This run uses the ASAP7 PDK with modified .lib files. The gates' delay, capacitance and power values were changed, so the results differ from those of the original ASAP7. The other PDK files (.lef, .gds, wire RC) are unchanged.

$ cat src/rtl/prefix_adder_pkg.sv
`default_nettype none
// +--------------------------------------------------------------------------+
// | prefix_adder_pkg                                                         |
// | Shared types and constants for the prefix-adder arbitration slice.       |
// | Rev 1.0                                                                  |
// +--------------------------------------------------------------------------+
package prefix_adder_pkg;

  localparam int ADD_W    = 6;
  // Widest requester id the response record can carry (up to 256 requesters).
  localparam int ID_W_MAX = 8;

  typedef enum logic [0:0] {
    ARB_IDLE   = 1'b0,
    ARB_LOCKED = 1'b1
  } arb_state_t;

  typedef struct packed {
    logic [ADD_W-1:0]    sum;
    logic                cout;
    logic [ID_W_MAX-1:0] id;
    logic                last;
  } add_rsp_t;

endpackage
`default_nettype wire

$ cat src/rtl/prefix_adder.sv
`default_nettype none
// +--------------------------------------------------------------------------+
// | prefix_adder                                                             |
// | Kogge-Stone parallel-prefix adder: s = x + y + c_in, WIDTH+1 bits.       |
// | Rev 1.0                                                                  |
// +--------------------------------------------------------------------------+
module prefix_adder #(
  parameter int WIDTH = 6
) (
  input  logic [WIDTH-1:0] x,
  input  logic [WIDTH-1:0] y,
  input  logic             c_in,
  output logic [WIDTH:0]   s
);

  logic [WIDTH-1:0] w_prop;
  logic [WIDTH-1:0] w_gen;
  logic [WIDTH-1:0] w_grp_p;
  logic [WIDTH-1:0] w_nxt_g;
  logic [WIDTH-1:0] w_nxt_p;
  logic [WIDTH-1:0] w_carry;

  always_comb begin
    w_prop  = x ^ y;
    w_gen   = x & y;
    w_grp_p = w_prop;
    // Folding c_in into bit 0 makes every group generate a true carry-out.
    w_gen[0] = w_gen[0] | (w_prop[0] & c_in);
    w_nxt_g  = w_gen;
    w_nxt_p  = w_grp_p;
    for (int d = 1; d < WIDTH; d = d * 2) begin
      w_nxt_g = w_gen;
      w_nxt_p = w_grp_p;
      for (int i = d; i < WIDTH; i++) begin
        w_nxt_g[i] = w_gen[i] | (w_grp_p[i] & w_gen[i-d]);
        w_nxt_p[i] = w_grp_p[i] & w_grp_p[i-d];
      end
      w_gen   = w_nxt_g;
      w_grp_p = w_nxt_p;
    end
    w_carry = {w_gen[WIDTH-2:0], c_in};
    s       = {w_gen[WIDTH-1], w_prop ^ w_carry};
  end

endmodule
`default_nettype wire

$ cat src/rtl/prefix_adder_arbiter_rr_pick.sv
`default_nettype none
// +--------------------------------------------------------------------------+
// | prefix_adder_arbiter_rr_pick                                             |
// | Combinational round-robin picker: first valid at or after rr_ptr.        |
// | Rev 1.0                                                                  |
// +--------------------------------------------------------------------------+
module prefix_adder_arbiter_rr_pick #(
  parameter int NUM_REQ = 4,
  parameter int ID_W    = 2
) (
  input  logic [NUM_REQ-1:0] valid,
  input  logic [ID_W-1:0]    rr_ptr,
  output logic [NUM_REQ-1:0] grant,
  output logic [ID_W-1:0]    grant_id,
  output logic               any
);

  logic [NUM_REQ-1:0] w_rot;
  logic [ID_W-1:0]    w_off;
  logic [ID_W:0]      w_idx;

  always_comb begin
    // Rotate so that position 0 is the requester rr_ptr points at.
    w_rot = NUM_REQ'({valid, valid} >> rr_ptr);
    w_off = '0;
    any   = 1'b0;
    for (int i = NUM_REQ - 1; i >= 0; i--) begin
      if (w_rot[i]) begin
        w_off = ID_W'(i);
        any   = 1'b1;
      end
    end
    w_idx = {1'b0, rr_ptr} + {1'b0, w_off};
    if (w_idx >= (ID_W+1)'(NUM_REQ)) begin
      w_idx = w_idx - (ID_W+1)'(NUM_REQ);
    end
    grant_id = w_idx[ID_W-1:0];
    grant    = any ? (NUM_REQ'(1) << grant_id) : '0;
  end

endmodule
`default_nettype wire

$ cat src/rtl/prefix_adder_arbiter.sv
`default_nettype none
// +--------------------------------------------------------------------------+
// | prefix_adder_arbiter                                                     |
// | Round-robin sharing of one prefix_adder with multi-beat carry chaining.  |
// | Rev 1.0                                                                  |
// +--------------------------------------------------------------------------+
module prefix_adder_arbiter #(
  parameter  int NUM_REQ = 4,
  parameter  int ADD_W   = 6,
  localparam int ID_W    = (NUM_REQ > 1) ? $clog2(NUM_REQ) : 1
) (
  input  logic                     clk,
  input  logic                     rst_n,
  input  logic [NUM_REQ-1:0]       req_valid,
  input  logic [NUM_REQ-1:0]       req_last,
  input  logic [NUM_REQ*ADD_W-1:0] req_x,
  input  logic [NUM_REQ*ADD_W-1:0] req_y,
  input  logic [NUM_REQ-1:0]       req_cin,
  output logic [NUM_REQ-1:0]       req_ready,
  output logic                     rsp_valid,
  input  logic                     rsp_ready,
  output logic [ADD_W-1:0]         rsp_sum,
  output logic                     rsp_cout,
  output logic [ID_W-1:0]          rsp_id,
  output logic                     rsp_last
);

  import prefix_adder_pkg::*;

  arb_state_t       r_state;
  logic [ID_W-1:0]  r_rr_ptr;
  logic [ID_W-1:0]  r_owner;
  logic             r_carry;
  logic             r_rsp_valid;
  add_rsp_t         r_rsp;

  logic [NUM_REQ-1:0] w_pick_grant;
  logic [ID_W-1:0]    w_pick_id;
  logic               w_pick_any;
  logic               w_locked;
  logic               w_slot_free;
  logic               w_sel_valid;
  logic [ID_W-1:0]    w_sel_id;
  logic [ID_W-1:0]    w_next_ptr;
  logic [NUM_REQ-1:0] w_grant_vec;
  logic               w_accept;
  logic [ADD_W-1:0]   w_x;
  logic [ADD_W-1:0]   w_y;
  logic               w_cin;
  logic [ADD_W:0]     w_s;
  add_rsp_t           w_rsp_next;
  logic               w_unused_id;

  logic [ADD_W-1:0] w_x_arr [NUM_REQ];
  logic [ADD_W-1:0] w_y_arr [NUM_REQ];

  for (genvar i = 0; i < NUM_REQ; i++) begin : g_unpack
    assign w_x_arr[i] = req_x[i*ADD_W +: ADD_W];
    assign w_y_arr[i] = req_y[i*ADD_W +: ADD_W];
  end

  prefix_adder_arbiter_rr_pick #(
    .NUM_REQ (NUM_REQ),
    .ID_W    (ID_W)
  ) u_rr_pick (
    .valid    (req_valid),
    .rr_ptr   (r_rr_ptr),
    .grant    (w_pick_grant),
    .grant_id (w_pick_id),
    .any      (w_pick_any)
  );

  always_comb begin
    w_locked    = (r_state == ARB_LOCKED);
    w_slot_free = !r_rsp_valid || rsp_ready;
    // While locked the owner is the only candidate, valid or not.
    w_sel_id    = w_locked ? r_owner : w_pick_id;
    w_sel_valid = w_locked ? req_valid[r_owner] : w_pick_any;
    w_grant_vec = w_locked ? (NUM_REQ'(1) << r_owner) : w_pick_grant;
    w_accept    = rst_n && w_slot_free && w_sel_valid;
    req_ready   = w_accept ? w_grant_vec : '0;
    w_x         = w_x_arr[w_sel_id];
    w_y         = w_y_arr[w_sel_id];
    w_cin       = w_locked ? r_carry : req_cin[w_sel_id];
    w_next_ptr  = (w_sel_id == ID_W'(NUM_REQ - 1)) ? '0 : w_sel_id + 1'b1;
  end

  prefix_adder #(
    .WIDTH (ADD_W)
  ) u_prefix_adder (
    .x    (w_x),
    .y    (w_y),
    .c_in (w_cin),
    .s    (w_s)
  );

  always_comb begin
    w_rsp_next      = '0;
    w_rsp_next.sum  = w_s[ADD_W-1:0];
    w_rsp_next.cout = w_s[ADD_W];
    w_rsp_next.id   = ID_W_MAX'(w_sel_id);
    w_rsp_next.last = req_last[w_sel_id];
  end

  always_ff @(posedge clk or negedge rst_n) begin
    if (!rst_n) begin
      r_state     <= ARB_IDLE;
      r_rr_ptr    <= '0;
      r_owner     <= '0;
      r_carry     <= 1'b0;
      r_rsp_valid <= 1'b0;
      r_rsp       <= '0;
    end else begin
      if (w_accept) begin
        r_rsp       <= w_rsp_next;
        r_rsp_valid <= 1'b1;
        if (w_rsp_next.last) begin
          r_state  <= ARB_IDLE;
          r_rr_ptr <= w_next_ptr;
          r_carry  <= 1'b0;
        end else begin
          r_state  <= ARB_LOCKED;
          r_owner  <= w_sel_id;
          r_carry  <= w_s[ADD_W];
        end
      end else if (rsp_ready) begin
        r_rsp_valid <= 1'b0;
      end
    end
  end

  assign rsp_valid   = r_rsp_valid;
  assign rsp_sum     = r_rsp.sum;
  assign rsp_cout    = r_rsp.cout;
  assign rsp_id      = r_rsp.id[ID_W-1:0];
  assign rsp_last    = r_rsp.last;
  assign w_unused_id = ^r_rsp.id;

endmodule
`default_nettype wire
$ cat config.mk
export PLATFORM = asap7
export DESIGN_NAME = prefix_adder_arbiter
export DESIGN_NICKNAME = d
export VERILOG_FILES = /design/src/rtl/prefix_adder_pkg.sv /design/src/rtl/prefix_adder.sv /design/src/rtl/prefix_adder_arbiter_rr_pick.sv /design/src/rtl/prefix_adder_arbiter.sv
export SDC_FILE = /design/constraint.sdc
export NUM_CORES = 1
export LEC_CHECK = 0
export BUFFER_PORTS_ARGS = -buffer_cell BUFx2_ASAP7_75t_R
export CAP_MARGIN = 20
export CORE_UTILIZATION = 45
export CORNER = TC
export CTS_CLUSTER_DIAMETER = 30
export DETAILED_ROUTE_END_ITERATION = 8
export GPL_TIMING_DRIVEN = 1
export PLACE_DENSITY = 0.76
export SLEW_MARGIN = 20
export SYNTH_ARGS = -nofsm -noshare
export SYNTH_HDL_FRONTEND = slang
export SYNTH_SLANG_ARGS = --single-unit
export TC_NLDM_LIB_FILES = /design/modified/asap7sc7p5t_AO_RVT_TT_nldm_211120.lib /design/modified/asap7sc7p5t_INVBUF_RVT_TT_nldm_220122.lib /design/modified/asap7sc7p5t_OA_RVT_TT_nldm_211120.lib /design/modified/asap7sc7p5t_SIMPLE_RVT_TT_nldm_211120.lib /design/modified/asap7sc7p5t_SEQ_RVT_TT_nldm_220123.lib
$ cat constraint.sdc
# times in ps, capacitances in fF
create_clock -name clk -period 580 [get_ports clk]
set_clock_uncertainty 15 [all_clocks]
set_input_delay 58 -clock clk [delete_from_list [all_inputs] [get_ports clk]]
set_output_delay 58 -clock clk [all_outputs]
set_load 1 [all_outputs]
$ cat asap7_excerpts/config.mk
# Some lines of asap7/config.mk
# The design's config.mk overrides what is set with ?=.
export DONT_USE_CELLS          = *x1p*_ASAP7* *xp*_ASAP7*
export DONT_USE_CELLS          += SDF* ICG*
export IO_PLACER_H             ?= M4
export IO_PLACER_V             ?= M5
export PLACE_DENSITY ?= 0.60
export MIN_ROUTING_LAYER       ?= M2
export MIN_CLK_ROUTING_LAYER   ?= M4
export MAX_ROUTING_LAYER       ?= M7
$ cat asap7_excerpts/tech.lef
# Some lines of asap7/lef/asap7_tech_1x_201209.lef
LAYER M2
  TYPE ROUTING ;
  DIRECTION HORIZONTAL ;
  WIDTH 0.018 ;
  PITCH 0.045 0.036 ;
END M2
LAYER M3
  TYPE ROUTING ;
  DIRECTION VERTICAL ;
  PITCH 0.036 ;
  WIDTH 0.018 ;
END M3
LAYER M4
  TYPE ROUTING ;
  DIRECTION HORIZONTAL ;
  PITCH 0.048 ;
  WIDTH 0.024 ;
END M4
LAYER M5
  TYPE ROUTING ;
  DIRECTION VERTICAL ;
  PITCH 0.048 ;
  WIDTH 0.024 ;
END M5
LAYER M6
  TYPE ROUTING ;
  DIRECTION HORIZONTAL ;
  PITCH 0.064 ;
  WIDTH 0.032 ;
END M6
LAYER M7
  TYPE ROUTING ;
  DIRECTION VERTICAL ;
  PITCH 0.064 ;
  WIDTH 0.032 ;
  TYPE ROUTING ;
  DIRECTION VERTICAL ;
END M7
# Some lines of asap7/lef/asap7sc7p5t_28_R_1x_220121a.lef
SITE asap7sc7p5t
  CLASS CORE ;
  SIZE 0.054 BY 0.270 ;
END asap7sc7p5t
$ cat asap7_excerpts/setRC.tcl
# Some lines of asap7/setRC.tcl
# kohm/um and fF/um, for estimates until the routed wires are extracted.
set_layer_rc -layer M2 -resistance 4.62311E-02 -capacitance 1.84542E-01
set_layer_rc -layer M3 -resistance 3.63251E-02 -capacitance 1.53955E-01
set_layer_rc -layer M4 -resistance 2.03083E-02 -capacitance 1.89434E-01
set_layer_rc -layer M5 -resistance 1.93005E-02 -capacitance 1.71593E-01
set_layer_rc -layer M6 -resistance 1.18619E-02 -capacitance 1.76146E-01
set_layer_rc -layer M7 -resistance 1.25311E-02 -capacitance 1.47030E-01
set_wire_rc -signal -resistance 3.23151E-02 -capacitance 1.73323E-01
set_wire_rc -clock -resistance 5.13971E-02 -capacitance 1.44549E-01
$ cat asap7_excerpts/modified/cells.lib
/* Modified .lib (not the original ASAP7 values) */
/* Excerpt of the modified library that the flow read. Cells: for some kinds of gate, the type with
   the most instances after synthesis of the first run. It also covers part of the worst setup path
   after synthesis of the first run. Some of that path's arcs have their delay table, with only the
   index points near the path's slews and loads. Where several tables fit an arc's edges, the
   slowest sets its delay; tables that set no delay on this path are left out. The other tables are
   samples, cut to their first index points. Units and nominal conditions, the same in each file,
   are given once. Other cells, attributes and tables are omitted. */
/* /design/modified/asap7sc7p5t_AO_RVT_TT_nldm_211120.lib (modified) */
library (asap7sc7p5t_AO_RVT_TT_nldm_211120) {
  delay_model : table_lookup;
  capacitive_load_unit (1,ff);
  leakage_power_unit : "1pW";
  time_unit : "1ps";
  voltage_unit : "1V";
  nom_voltage : 0.7;
  lu_table_template (delay_template_7x7_x1) {
    variable_1 : input_net_transition;
    variable_2 : total_output_net_capacitance;
  }
  cell (AO21x1_ASAP7_75t_R) {
    area : 0.08748;
    leakage_power () {
      value : 326.386;
    }
    pin (Y) {
      direction : output;
      function : "(A1 * A2) + (B)";
      timing () {
        related_pin : "A1";
        timing_sense : positive_unate;
        timing_type : combinational;
        cell_fall (delay_template_7x7_x1) {
          index_1 ("40, 80, 160");
          index_2 ("0.72, 1.44");
          values ( \
            "20.3453, 22.4758", \
            "25.4493, 27.67", \
            "32.6065, 34.9702" \
          );
        }
      }
    }
    pin (A1) {
      direction : input;
      capacitance : 0.539344;
      rise_capacitance : 0.539344;
      fall_capacitance : 0.531055;
    }
    pin (A2) {
      direction : input;
      capacitance : 0.552919;
      rise_capacitance : 0.552919;
      fall_capacitance : 0.552522;
    }
    pin (B) {
      direction : input;
      capacitance : 0.553615;
      rise_capacitance : 0.547575;
      fall_capacitance : 0.553615;
    }
  }
}
/* /design/modified/asap7sc7p5t_INVBUF_RVT_TT_nldm_220122.lib (modified) */
library (asap7sc7p5t_INVBUF_RVT_TT_nldm_211120) {
  lu_table_template (delay_template_7x7_x1) {
    variable_1 : input_net_transition;
    variable_2 : total_output_net_capacitance;
  }
  cell (BUFx2_ASAP7_75t_R) {
    area : 0.0729;
    leakage_power () {
      value : 230.56;
    }
    pin (Y) {
      direction : output;
      function : "A";
      timing () {
        related_pin : "A";
        timing_sense : positive_unate;
        timing_type : combinational;
        cell_fall (delay_template_7x7_x1) {
          index_1 ("10, 20");
          index_2 ("2.88, 5.76");
          values ( \
            "20.4377, 25.0695", \
            "23.6008, 28.1736" \
          );
        }
      }
    }
    pin (A) {
      direction : input;
      capacitance : 0.534279;
      rise_capacitance : 0.534279;
      fall_capacitance : 0.53423;
    }
  }
  cell (INVx1_ASAP7_75t_R) {
    area : 0.04374;
    leakage_power () {
      value : 80.8309;
    }
    pin (Y) {
      direction : output;
      function : "!A";
      timing () {
        related_pin : "A";
        timing_sense : negative_unate;
        timing_type : combinational;
        cell_fall (delay_template_7x7_x1) {
          index_1 ("10, 20, 40, 80");
          index_2 ("0.72, 1.44, 2.88");
          values ( \
            "6.86459, 9.04204, 13.2048", \
            "8.99443, 11.9031, 16.3775", \
            "11.8094, 15.8621, 21.879", \
            "15.4482, 21.1089, 29.545" \
          );
        }
      }
    }
    pin (A) {
      direction : input;
      capacitance : 0.576533;
      rise_capacitance : 0.576533;
      fall_capacitance : 0.576272;
    }
  }
}
/* /design/modified/asap7sc7p5t_OA_RVT_TT_nldm_211120.lib (modified) */
library (asap7sc7p5t_OA_RVT_TT_nldm_211120) {
  lu_table_template (delay_template_7x7_x1) {
    variable_1 : input_net_transition;
    variable_2 : total_output_net_capacitance;
  }
  power_lut_template (power_template_7x7_x1) {
    variable_1 : input_transition_time;
    variable_2 : total_output_net_capacitance;
  }
  cell (OA211x2_ASAP7_75t_R) {
    area : 0.11664;
    pin (Y) {
      direction : output;
      function : "(A1 * B * C) + (A2 * B * C)";
      timing () {
        related_pin : "B";
        timing_sense : positive_unate;
        timing_type : combinational;
        when : "(A1 * A2 * C)";
        cell_fall (delay_template_7x7_x1) {
          index_1 ("5, 10");
          index_2 ("1.44, 2.88");
          values ( \
            "33.3355, 37.1441", \
            "34.9936, 38.8342" \
          );
        }
      }
    }
    pin (A1) {
      direction : input;
      capacitance : 0.624758;
      rise_capacitance : 0.618397;
      fall_capacitance : 0.624758;
    }
    pin (A2) {
      direction : input;
      capacitance : 0.661642;
      rise_capacitance : 0.661313;
      fall_capacitance : 0.661642;
    }
    pin (B) {
      direction : input;
      capacitance : 0.504079;
      rise_capacitance : 0.504079;
      fall_capacitance : 0.496063;
    }
    pin (C) {
      direction : input;
      capacitance : 0.517701;
      rise_capacitance : 0.517701;
      fall_capacitance : 0.506696;
    }
  }
  cell (OA21x2_ASAP7_75t_R) {
    area : 0.10206;
    leakage_power () {
      value : 236.503;
    }
    pin (Y) {
      direction : output;
      function : "(A1 * B) + (A2 * B)";
      internal_power () {
        related_pin : "B";
        when : "(!A1 * A2)";
        rise_power (power_template_7x7_x1) {
          index_1 ("5, 10");
          index_2 ("1.44, 2.88");
          values ( \
            "0.242001, 0.253696", \
            "0.236842, 0.248184" \
          );
        }
      }
    }
    pin (A1) {
      direction : input;
      capacitance : 0.709996;
      rise_capacitance : 0.700346;
      fall_capacitance : 0.709996;
    }
    pin (A2) {
      direction : input;
      capacitance : 0.74866;
      rise_capacitance : 0.747423;
      fall_capacitance : 0.74866;
    }
    pin (B) {
      direction : input;
      capacitance : 0.732997;
      rise_capacitance : 0.732997;
      fall_capacitance : 0.723342;
    }
  }
}
/* /design/modified/asap7sc7p5t_SIMPLE_RVT_TT_nldm_211120.lib (modified) */
library (asap7sc7p5t_SIMPLE_RVT_TT_nldm_211120) {
  lu_table_template (delay_template_7x7_x1) {
    variable_1 : input_net_transition;
    variable_2 : total_output_net_capacitance;
  }
  power_lut_template (power_template_7x7_x1) {
    variable_1 : input_transition_time;
    variable_2 : total_output_net_capacitance;
  }
  cell (AND2x2_ASAP7_75t_R) {
    area : 0.08748;
    leakage_power () {
      value : 395.435;
    }
    pin (Y) {
      direction : output;
      function : "(A * B)";
      timing () {
        related_pin : "B";
        timing_sense : positive_unate;
        timing_type : combinational;
        cell_fall (delay_template_7x7_x1) {
          index_1 ("20, 40, 80");
          index_2 ("1.44, 2.88, 5.76");
          values ( \
            "27.7846, 31.3088, 37.3618", \
            "35.1492, 38.7957, 44.8299", \
            "45.522, 49.4068, 55.7894" \
          );
        }
      }
      internal_power () {
        related_pin : "B";
        rise_power (power_template_7x7_x1) {
          index_1 ("5, 10, 20");
          index_2 ("1.44, 2.88, 5.76");
          values ( \
            "0.175097, 0.183024, 0.191141", \
            "0.171715, 0.179555, 0.187858", \
            "0.165623, 0.170173, 0.177414" \
          );
        }
      }
    }
    pin (A) {
      direction : input;
      capacitance : 0.439827;
      rise_capacitance : 0.439827;
      fall_capacitance : 0.427794;
    }
    pin (B) {
      direction : input;
      capacitance : 0.478953;
      rise_capacitance : 0.478683;
      fall_capacitance : 0.478953;
    }
  }
  cell (FAx1_ASAP7_75t_R) {
    area : 0.20412;
    pin (CON) {
      direction : output;
      function : "(!A * !B) + (!A * !CI) + (!B * !CI)";
      timing () {
        related_pin : "A";
        timing_sense : negative_unate;
        timing_type : combinational;
        when : "(B * !CI)";
        cell_rise (delay_template_7x7_x1) {
          index_1 ("10, 20");
          index_2 ("0.72, 1.44");
          values ( \
            "22.1001, 28.1417", \
            "25.1408, 31.1748" \
          );
        }
      }
    }
    pin (SN) {
      direction : output;
      function : "(A * B * !CI) + (A * !B * CI) + (!A * B * CI) + (!A * !B * !CI)";
    }
    pin (A) {
      direction : input;
      capacitance : 1.66253;
      rise_capacitance : 1.65919;
      fall_capacitance : 1.66253;
    }
    pin (B) {
      direction : input;
      capacitance : 1.81701;
      rise_capacitance : 1.81623;
      fall_capacitance : 1.81701;
    }
    pin (CI) {
      direction : input;
      capacitance : 1.35996;
      rise_capacitance : 1.35799;
      fall_capacitance : 1.35996;
    }
  }
  cell (MAJx2_ASAP7_75t_R) {
    area : 0.13122;
    leakage_power () {
      value : 361.819;
    }
    pin (Y) {
      direction : output;
      function : "(A * B) + (A * C) + (B * C)";
    }
    pin (A) {
      direction : input;
      capacitance : 0.543832;
      rise_capacitance : 0.543501;
      fall_capacitance : 0.543832;
    }
    pin (B) {
      direction : input;
      capacitance : 1.02622;
      rise_capacitance : 1.01808;
      fall_capacitance : 1.02622;
    }
    pin (C) {
      direction : input;
      capacitance : 0.872699;
      rise_capacitance : 0.872699;
      fall_capacitance : 0.871942;
    }
  }
  cell (NAND2x1_ASAP7_75t_R) {
    area : 0.08748;
    leakage_power () {
      value : 243.599;
    }
    pin (Y) {
      direction : output;
      function : "(!A) + (!B)";
      timing () {
        related_pin : "A";
        timing_sense : negative_unate;
        timing_type : combinational;
        cell_rise (delay_template_7x7_x1) {
          index_1 ("5, 10, 20");
          index_2 ("0.72, 1.44, 2.88");
          values ( \
            "10.3771, 13.3413, 19.1228", \
            "12.0925, 15.154, 20.9162", \
            "15.7507, 18.7545, 24.5881" \
          );
        }
      }
    }
    pin (A) {
      direction : input;
      capacitance : 0.980281;
      rise_capacitance : 0.980281;
      fall_capacitance : 0.944431;
    }
    pin (B) {
      direction : input;
      capacitance : 0.980428;
      rise_capacitance : 0.978955;
      fall_capacitance : 0.980428;
    }
  }
  cell (NOR2x1_ASAP7_75t_R) {
    area : 0.08748;
    leakage_power () {
      value : 127.197;
    }
    pin (Y) {
      direction : output;
      function : "(!A * !B)";
      timing () {
        related_pin : "A";
        timing_sense : negative_unate;
        timing_type : combinational;
        cell_rise (delay_template_7x7_x1) {
          index_1 ("5, 10");
          index_2 ("0.72, 1.44");
          values ( \
            "8.73638, 11.3774", \
            "10.1517, 12.8136" \
          );
        }
      }
    }
    pin (A) {
      direction : input;
      capacitance : 1.0314;
      rise_capacitance : 0.992655;
      fall_capacitance : 1.0314;
    }
    pin (B) {
      direction : input;
      capacitance : 1.0477;
      rise_capacitance : 1.0477;
      fall_capacitance : 1.04515;
    }
  }
  cell (OR2x2_ASAP7_75t_R) {
    area : 0.08748;
    leakage_power () {
      value : 255.316;
    }
    pin (Y) {
      direction : output;
      function : "(A) + (B)";
      timing () {
        related_pin : "A";
        timing_sense : positive_unate;
        timing_type : combinational;
        cell_rise (delay_template_7x7_x1) {
          index_1 ("5, 10");
          index_2 ("1.44, 2.88");
          values ( \
            "18.5032, 21.8771", \
            "20.2675, 23.6573" \
          );
        }
      }
    }
    pin (A) {
      direction : input;
      capacitance : 0.597926;
      rise_capacitance : 0.58464;
      fall_capacitance : 0.597926;
    }
    pin (B) {
      direction : input;
      capacitance : 0.614502;
      rise_capacitance : 0.614502;
      fall_capacitance : 0.61308;
    }
  }
  cell (TIEHIx1_ASAP7_75t_R) {
    area : 0.04374;
    leakage_power () {
      value : 2.26223;
    }
    pin (H) {
      direction : output;
      function : "1";
    }
  }
  cell (XNOR2x2_ASAP7_75t_R) {
    area : 0.16038;
    leakage_power () {
      value : 435.228;
    }
    pin (Y) {
      direction : output;
      function : "(A * B) + (!A * !B)";
      timing () {
        related_pin : "A";
        timing_sense : negative_unate;
        timing_type : combinational;
        when : "!B";
        cell_rise (delay_template_7x7_x1) {
          index_1 ("5, 10, 20");
          index_2 ("1.44, 2.88");
          values ( \
            "20.5429, 22.8987", \
            "21.496, 23.8455", \
            "23.295, 25.642" \
          );
        }
      }
    }
    pin (A) {
      direction : input;
      capacitance : 0.992108;
      rise_capacitance : 0.987761;
      fall_capacitance : 0.992108;
    }
    pin (B) {
      direction : input;
      capacitance : 0.959155;
      rise_capacitance : 0.959155;
      fall_capacitance : 0.852485;
    }
  }
}
/* /design/modified/asap7sc7p5t_SEQ_RVT_TT_nldm_220123.lib (modified) */
library (asap7sc7p5t_SEQ_RVT_TT_nldm_220123) {
  lu_table_template (delay_template_7x7) {
    variable_1 : input_net_transition;
    variable_2 : total_output_net_capacitance;
  }
  power_lut_template (passive_power_template_7x1) {
    variable_1 : input_transition_time;
  }
  cell (DFFASRHQNx1_ASAP7_75t_R) {
    area : 0.37908;
    leakage_power () {
      value : 473.23;
    }
    pin (QN) {
      direction : output;
      function : "IQN";
      timing () {
        related_pin : "CLK";
        timing_sense : non_unate;
        timing_type : rising_edge;
        cell_fall (delay_template_7x7) {
          index_1 ("5, 10");
          index_2 ("2.88, 5.76, 11.52");
          values ( \
            "67.2161, 80.6453, 102.26", \
            "68.9454, 82.3745, 103.994" \
          );
        }
      }
    }
    pin (CLK) {
      direction : input;
      capacitance : 0.50456;
      rise_capacitance : 0.50456;
      fall_capacitance : 0.502595;
      internal_power () {
        when : "(!D * !RESETN * !SETN * !QN)";
        rise_power (passive_power_template_7x1) {
          index_1 ("5, 10");
          values ( \
            "0.275024, 0.272031" \
          );
        }
      }
    }
    pin (D) {
      direction : input;
      capacitance : 0.61223;
      rise_capacitance : 0.61223;
      fall_capacitance : 0.609043;
    }
    pin (RESETN) {
      direction : input;
      capacitance : 0.806371;
      rise_capacitance : 0.806371;
      fall_capacitance : 0.803683;
    }
    pin (SETN) {
      direction : input;
      capacitance : 1.1766;
      rise_capacitance : 1.17419;
      fall_capacitance : 1.1766;
    }
    ff (IQN,IQNN) {
      clear : "!SETN";
      clocked_on : "CLK";
      next_state : "!D";
      preset : "!RESETN";
    }
  }
}
(results with the modified .lib)
======== Cells and area after synthesis of the first run, for the excerpt's cell types ========
instances and area
  cell                           count  area of all instances (um^2)
  INVx1                          27     1.181
  AND2x2                         25     2.187
  AO21x1                         23     2.012
  OA21x2                         21     2.143
  DFFASRHQNx1                    17     6.444
  NAND2x1                        16     1.400
  NOR2x1                         11     0.962
  BUFx2                          9      0.656
  XNOR2x2                        6      0.962
  MAJx2                          5      0.656
  OA211x2                        5      0.583
  OR2x2                          5      0.437
  FAx1                           2      0.408
  TIEHIx1                        1      0.044
  types not in the excerpt (21)  68     8.938
  all cells                      241    29.014

======== Worst setup path after synthesis of the first run, arc by arc ========
No wires, ideal clock.
launch
  path kind ............................... reg2reg
  clock arrival at the launching flip-flop .. 0.0 ps
arc by arc
  cell         arc        edge in and out  slew at the input (ps)  fanout  load capacitance (fF)  arc delay (ps)
  DFFASRHQNx1  CLK -> QN  rise -> fall     0.0                     6       4.26                   71.9
  AO21x1       A1 -> Y    fall -> fall     46.9                    1       0.84                   21.6
  AOI221x1     C -> Y     fall -> rise     7.9                     6       4.94                   25.8
  OAI21x1      A1 -> Y    rise -> fall     48.8                    5       3.12                   22.2
  BUFx6f       A -> Y     fall -> fall     27.8                    10      5.79                   22.8
  BUFx2        A -> Y     fall -> fall     10.4                    10      5.56                   24.9
  AND2x2       B -> Y     fall -> fall     20.2                    1       0.47                   25.5
  AO221x1      C -> Y     fall -> fall     7.8                     1       0.50                   19.7
  OA211x2      B -> Y     fall -> fall     7.3                     1       0.55                   31.7
  AO21x1       B -> Y     fall -> fall     11.9                    1       1.36                   17.2
  FAx1         CI -> CON  fall -> rise     9.8                     2       1.12                   24.4
  INVx1        A -> Y     rise -> fall     42.4                    1       1.66                   17.1
  FAx1         A -> CON   fall -> rise     18.9                    1       0.58                   23.6
  INVx1        A -> Y     rise -> fall     34.3                    2       1.54                   15.1
  MAJx2        A -> Y     fall -> fall     16.5                    2       0.98                   29.6
  AO21x1       A2 -> Y    fall -> fall     11.3                    1       0.99                   14.9
  XNOR2x2      A -> Y     fall -> rise     7.9                     1       0.55                   19.6
  AO21x1       A2 -> Y    rise -> rise     6.3                     1       0.61                   11.4
end of the path
  arrival time ............................ 439.0 ps
  data required time ...................... 546.4 ps
  path slack .............................. 107.5 ps

(results with the modified .lib)
==> metrics, run 1 <==
outcome=finished clean; Total GRT Usage=8.001%; Ports=78; Mapped Area=29.01 µm²; max_cap viols=0; Max clock buf depth=2; Final Setup Violations=0; DRT Pass-1 Iters=4; min-delay worst type=input port to async pin; Slew @ Worst Pin=120.5 ps; post-CTS resize count=0; H-Tree Depth=1; crit path DAT=496 ps; share of layout cells above drive strength 1=50.00%; Area Overhead vs Synth=24.42%; DRT iter0 DRCs=56; Filler cells=372; gpl congestion=0.5262; ranking of synthesized cells by area=DFFASRHQNx1 (22%), AO221x1 (9.0%), AND2x2 (7.5%); GRT Residual Overflow=0; row count=29; f_max=2052 MHz; RSZ-0062 raised after global routing=no; CTS Root Cell=BUFx2; ys flop type=DFFASRHQNx1; Multi-input gate area=19.90 µm²; Worst setup SP type=register; nets=392; leading area contributor after synthesis=DFFASRHQNx1; final worst slack=92.71 ps; wire per inst=1.693 µm; Distinct cells, synth=35; CTS Buf Count=3; number of global-route vias before repair=2378; cts hold-fix bufs=0; initial core utilization=46.37%; Die Y=10.03 µm; Tmin final=487.3 ps; synth cell count leaders=INVx1 (27), AND2x2 (25), AO21x1 (23); sequential area share after synthesis=22.21%; cells after synthesis=241; Compound-Gate Fraction of Synth Area=35.43%; first-pass GRT wire length=1049 µm; Setup Buffers After CTS=0; warnings from Yosys=1; vias per cell=6.529; Adder-Cell Fraction of Synth Area=3.668%; count leader, synth=INVx1; CTS tree=built; Synth top area share=22.21%; Final HPWL DP=546.2 µm; die width=10.03 µm; largest family of logic cells by synthesized area=compound AO/OA/AOI/OAI gates; Clk Latency, worst-skew pair=40 ps; CP Max Fanout=18; placed cell areas=35.81 µm²; Final Cycle Share=84.02%; ANT cells=0; CTS Sinks=17; Simple-Gate Fraction of Synth Area=25.03%; via count=2507; Final Hold Viols=0; syn avg cell area=0.1204 µm²; Synth async-reset ratio=100.0%; Setup TNS=0 ps; largest net degree at the start of global routing=20; WS Path Type=register to register; slew margin rel.=62.34%; final WL=650 µm; Buffers on Ports=77; xor/xnor share of the synthesized area=4.472%; Yosys reg bits=17; Setup crit end kind=register; die area=100.6 µm²; worst slack at placement=100.2 ps; fin area=36.10 µm²; # DRC=0; register area=6.444 µm²; Slew Limit Fails=0; total core area=62.58 µm²; Routed Antenna Nets=0; Critical Path RT=589 ps; clk slew on worst S/H paths=29 ps
[critical path, cell delays in order, from the launching register on]
cell	delay, ps
DFFASRHQNx1	96
NOR2x2	17
AOI221x1	32
OA21x2	52
AND2x2	35
AO21x1	15
OA211x2	28
AO21x1	18
FAx1	26
INVx1	18
FAx1	24
INVx1	16
MAJx2	31
AO21x1	15
XNOR2x2	20
AO21x1	12
[layer usage]
| metal | routed length (µm) | share of wire, % | GRT usage [%] |
|---|---|---|---|
| M2 | 220 | 34 | 16.83 |
| M3 | 301 | 46 | 15.34 |
| M4 | 87 | 13 | 3.592 |
| M5 | 40 | 6.2 | 3.489 |
| M6 | 0 | 0 | 0 |
| M7 | 0 | 0 | 0 |
[layout by cell type, fill, tap and decap left out, types with 2 or more instances in the layout]
cell	count
NAND2x1	16
OAI21x1	3
BUFx2	81
AOI221x1	2
OA31x2	2
AOI21x1	5
OA33x2	2
INVx1	27
AND3x1	13
AND2x4	2
OA21x2	21
AO21x1	23
OR3x1	4
AND2x2	25
AO221x1	18
AO211x2	2
BUFx3	2
DFFASRHQNx1	17
OR2x2	5
FAx1	2
XNOR2x2	6
OA211x2	5
MAJx2	5
NOR2x1	11
TIEHIx1	17
[path summary, 6_finish.rpt]
| path | start | to | slack, ps | cells past startpoint |
|---|---|---|---|---|
| max | r_rr_ptr[1] | rsp_sum[4] | 93 | 15 |
| min | rst_n | rsp_id[1] | 3 | 1 |
| max reg2reg | r_rr_ptr[1] | rsp_sum[4] | 93 | 15 |
| min reg2reg | rsp_sum[5] | rsp_sum[5] | 43 | 1 |
| max in group asynchronous | rst_n | r_carry | 524 | 1 |
| min in group clk | rsp_ready | rsp_valid | 18 | 3 |
[stage by stage]
stage | hold slack [ps] | utilization (%) | cells
finish | 2.893 | 57.69 | 384
global route | 4.522 | 57.69 | 384
CTS | 4.103 | 57.69 | 384
detailed placement | 44.93 | 57.22 | 380
global placement | 44.13 | 57.22 | 380
floorplan | 21.84 | - | 257
[cells by family after synthesis]
kind of cell | after synthesis
compound gates | 86
xor+xnor | 8
flops | 17
other cells | 1
fa+ha+maj | 7
simple gates | 80
buf+inv | 42
[flip-flops by register name, indices dropped and copies added (netlist names)]
name / cells
r_carry: 1
rsp_valid: 1
rsp_id: 2
rsp_last: 1
rsp_sum: 6
rsp_cout: 1
r_state: 1
r_rr_ptr: 2
r_owner: 2
[cell type report]
| type | count | share of cell area [%] |
|---|---|---|
| repair buffers | 79 | 16.03 |
| flip-flops and latches | 17 | 17.85 |
| clock buffers | 4 | 0.8078 |
| tie cells | 17 | 2.060 |
| multi-input cells | 181 | 55.13 |
| well taps | 58 | 4.685 |
| inverters | 28 | 3.433 |
Power of run 1 is left out: the tool's default activity adds up to more than one toggle a clock period on the data nets, which glitch-free logic cannot reach.
==> run 2: changes to the inputs <==
- clock period: 580 -> 490 ps (I/O delays scaled with it)
(results with the modified .lib)
==> metrics, run 2 (same netlist as run 1, synthesis figures left out) <==
CTS Sinks=17; critical path, cell by cell=NOR2x2, AOI221x1, OA21x2, AND2x2, AO21x1, OA211x2, AO21x1, FAx1, INVx1, FAx1, INVx1, MAJx2, AO21x1, XNOR2x2, AO21x1; vias per cell=6.481; CP most frequent cell=AO21x1; max_cap viols=0; final WL=651 µm; Worst Path Buf+Inv=2; R2R setup slack=21 ps; Worst setup SP type=register; RR Startpoint=r_rr_ptr[1]; largest net degree at the start of global routing=23; row count=29; Setup Buffers After CTS=0; total core area=62.58 µm²; Reg-to-Reg End=rsp_sum[4]; DRT Pass-1 Iters=4; via count=2521; Final Cycle Share=95.66%; most frequent cells in the layout=BUFx2 (82), INVx1 (27), AND2x2 (25); ANT cells=0; initial core utilization=46.37%; die width=10.03 µm; DRT iter0 DRCs=81; Total GRT Usage=8.096%; die area=100.6 µm²; M4 GRT Util=2.980%; wire per inst=1.674 µm; Die Y=10.03 µm; WS Path Type=register to register; GRT Residual Overflow=0; Setup TNS=0 ps; H-Tree Depth=1; Filler cells=369; slew margin rel.=63.29%; first-pass GRT wire length=1065 µm; slowest stage delay, CP=96 ps; share of layout cells above drive strength 1=50.76%; Final Setup Violations=0; CTS tree=built; most common cell after layout, fill and taps aside=BUFx2; outcome=finished clean; Worst path slowest cell=DFFASRHQNx1; crit path DAT=477 ps; Max clock buf depth=2; CP Max Fanout=9; Area Overhead vs Synth=25.88%; Tmin final=468.7 ps; Final HPWL DP=548.8 µm; gpl congestion=0.5300; WP depth=15; Final Hold Viols=0; Clk Latency, worst-skew pair=40 ps; Top delay family on crit path=compound AO/OA/AOI/OAI gates; GR M3 Demand/Resource=15.59%; GR Util M2=17.99%; Ports=78; Setup crit end kind=register; clk slew on worst S/H paths=29 ps; f_max=2133 MHz; min-delay worst type=input port to async pin; CTS Buf Count=3; number of global-route vias before repair=2393; Routed Antenna Nets=0; RSZ-0062 raised after global routing=no; busiest grt layer=M2; Critical Path RT=498 ps; Slew Limit Fails=0; CTS Root Cell=BUFx2; Buffers on Ports=77; nets=397; Slew @ Worst Pin=117.5 ps; # DRC=0; number of flip-flops in the largest register=6; worst r2r path cells=15
## run 2: cell types whose count changed in the layout (fill, tap and decap cells not counted), sizes merged
cell	delta
BUF	+5
## run 2: how the worst max path moves through the flow
stage                      startpoint          to  slack [ps]
after floorplan           r_rr_ptr[0]  rsp_sum[4]          17
after global placement    r_rr_ptr[1]    rsp_cout          36
after detailed placement  r_rr_ptr[1]    rsp_cout          28
after CTS                 r_rr_ptr[1]  rsp_sum[4]          21
after global routing      r_rr_ptr[1]    rsp_cout           3
final                     r_rr_ptr[1]  rsp_sum[4]          21
## run 2: routing by layer
metal  vias to the layer above  wire length [µm]
M3                         165               295
M4                          39                83
M6                           0                 0
M1                        1005                 -
M7                           -                 0
M5                           0                36
M2                        1312               235
## run 2: per-stage QoR
stage | util, % | worst slack, ps | std cells | hold slack (ps) | area (µm²)
CTS | 58.36 | 21.43 | 389 | 9.059 | 36.52
detailed placement | 57.78 | 28.20 | 384 | 44.08 | 36.16
global placement | 57.78 | 35.70 | 384 | 43.85 | 36.16
finish | 58.36 | 21.27 | 389 | 7.068 | 36.52
floorplan | - | 17.49 | 257 | 12.84 | 29.71
global route | 58.36 | 3.087 | 389 | 8.159 | 36.52
## run 2: worst reg2reg max path, stage delays in order, from the launching register on
cell and delay, ps:
DFFASRHQNx1 96, NOR2x2 17, AOI221x1 31, OA21x2 43
AND2x2 28, AO21x1 15, OA211x2 28, AO21x1 17
FAx1 26, INVx1 18, FAx1 25, INVx1 16
MAJx2 30, AO21x1 15, XNOR2x2 20, AO21x1 12
## run 2: what timing repair did
action / 4_1_cts / 5_1_grt
hold endpoints to repair: 17 / 0
gates resized for setup: 0 / 0
hold buffers: 1 / 0
## run 2: layout make-up
class	count	area (µm²)	area share, %
Clock buffer	4	0.2916	0.7984
Inverter	28	1.239	3.393
Multi-Input combinational cell	181	19.90	54.49
Sequential cell	17	6.444	17.64
Tap cell	58	1.691	4.631
Tie cell	17	0.7436	2.036
Timing Repair Buffer	84	6.211	17.01
Power of run 2 is left out for the same reason.
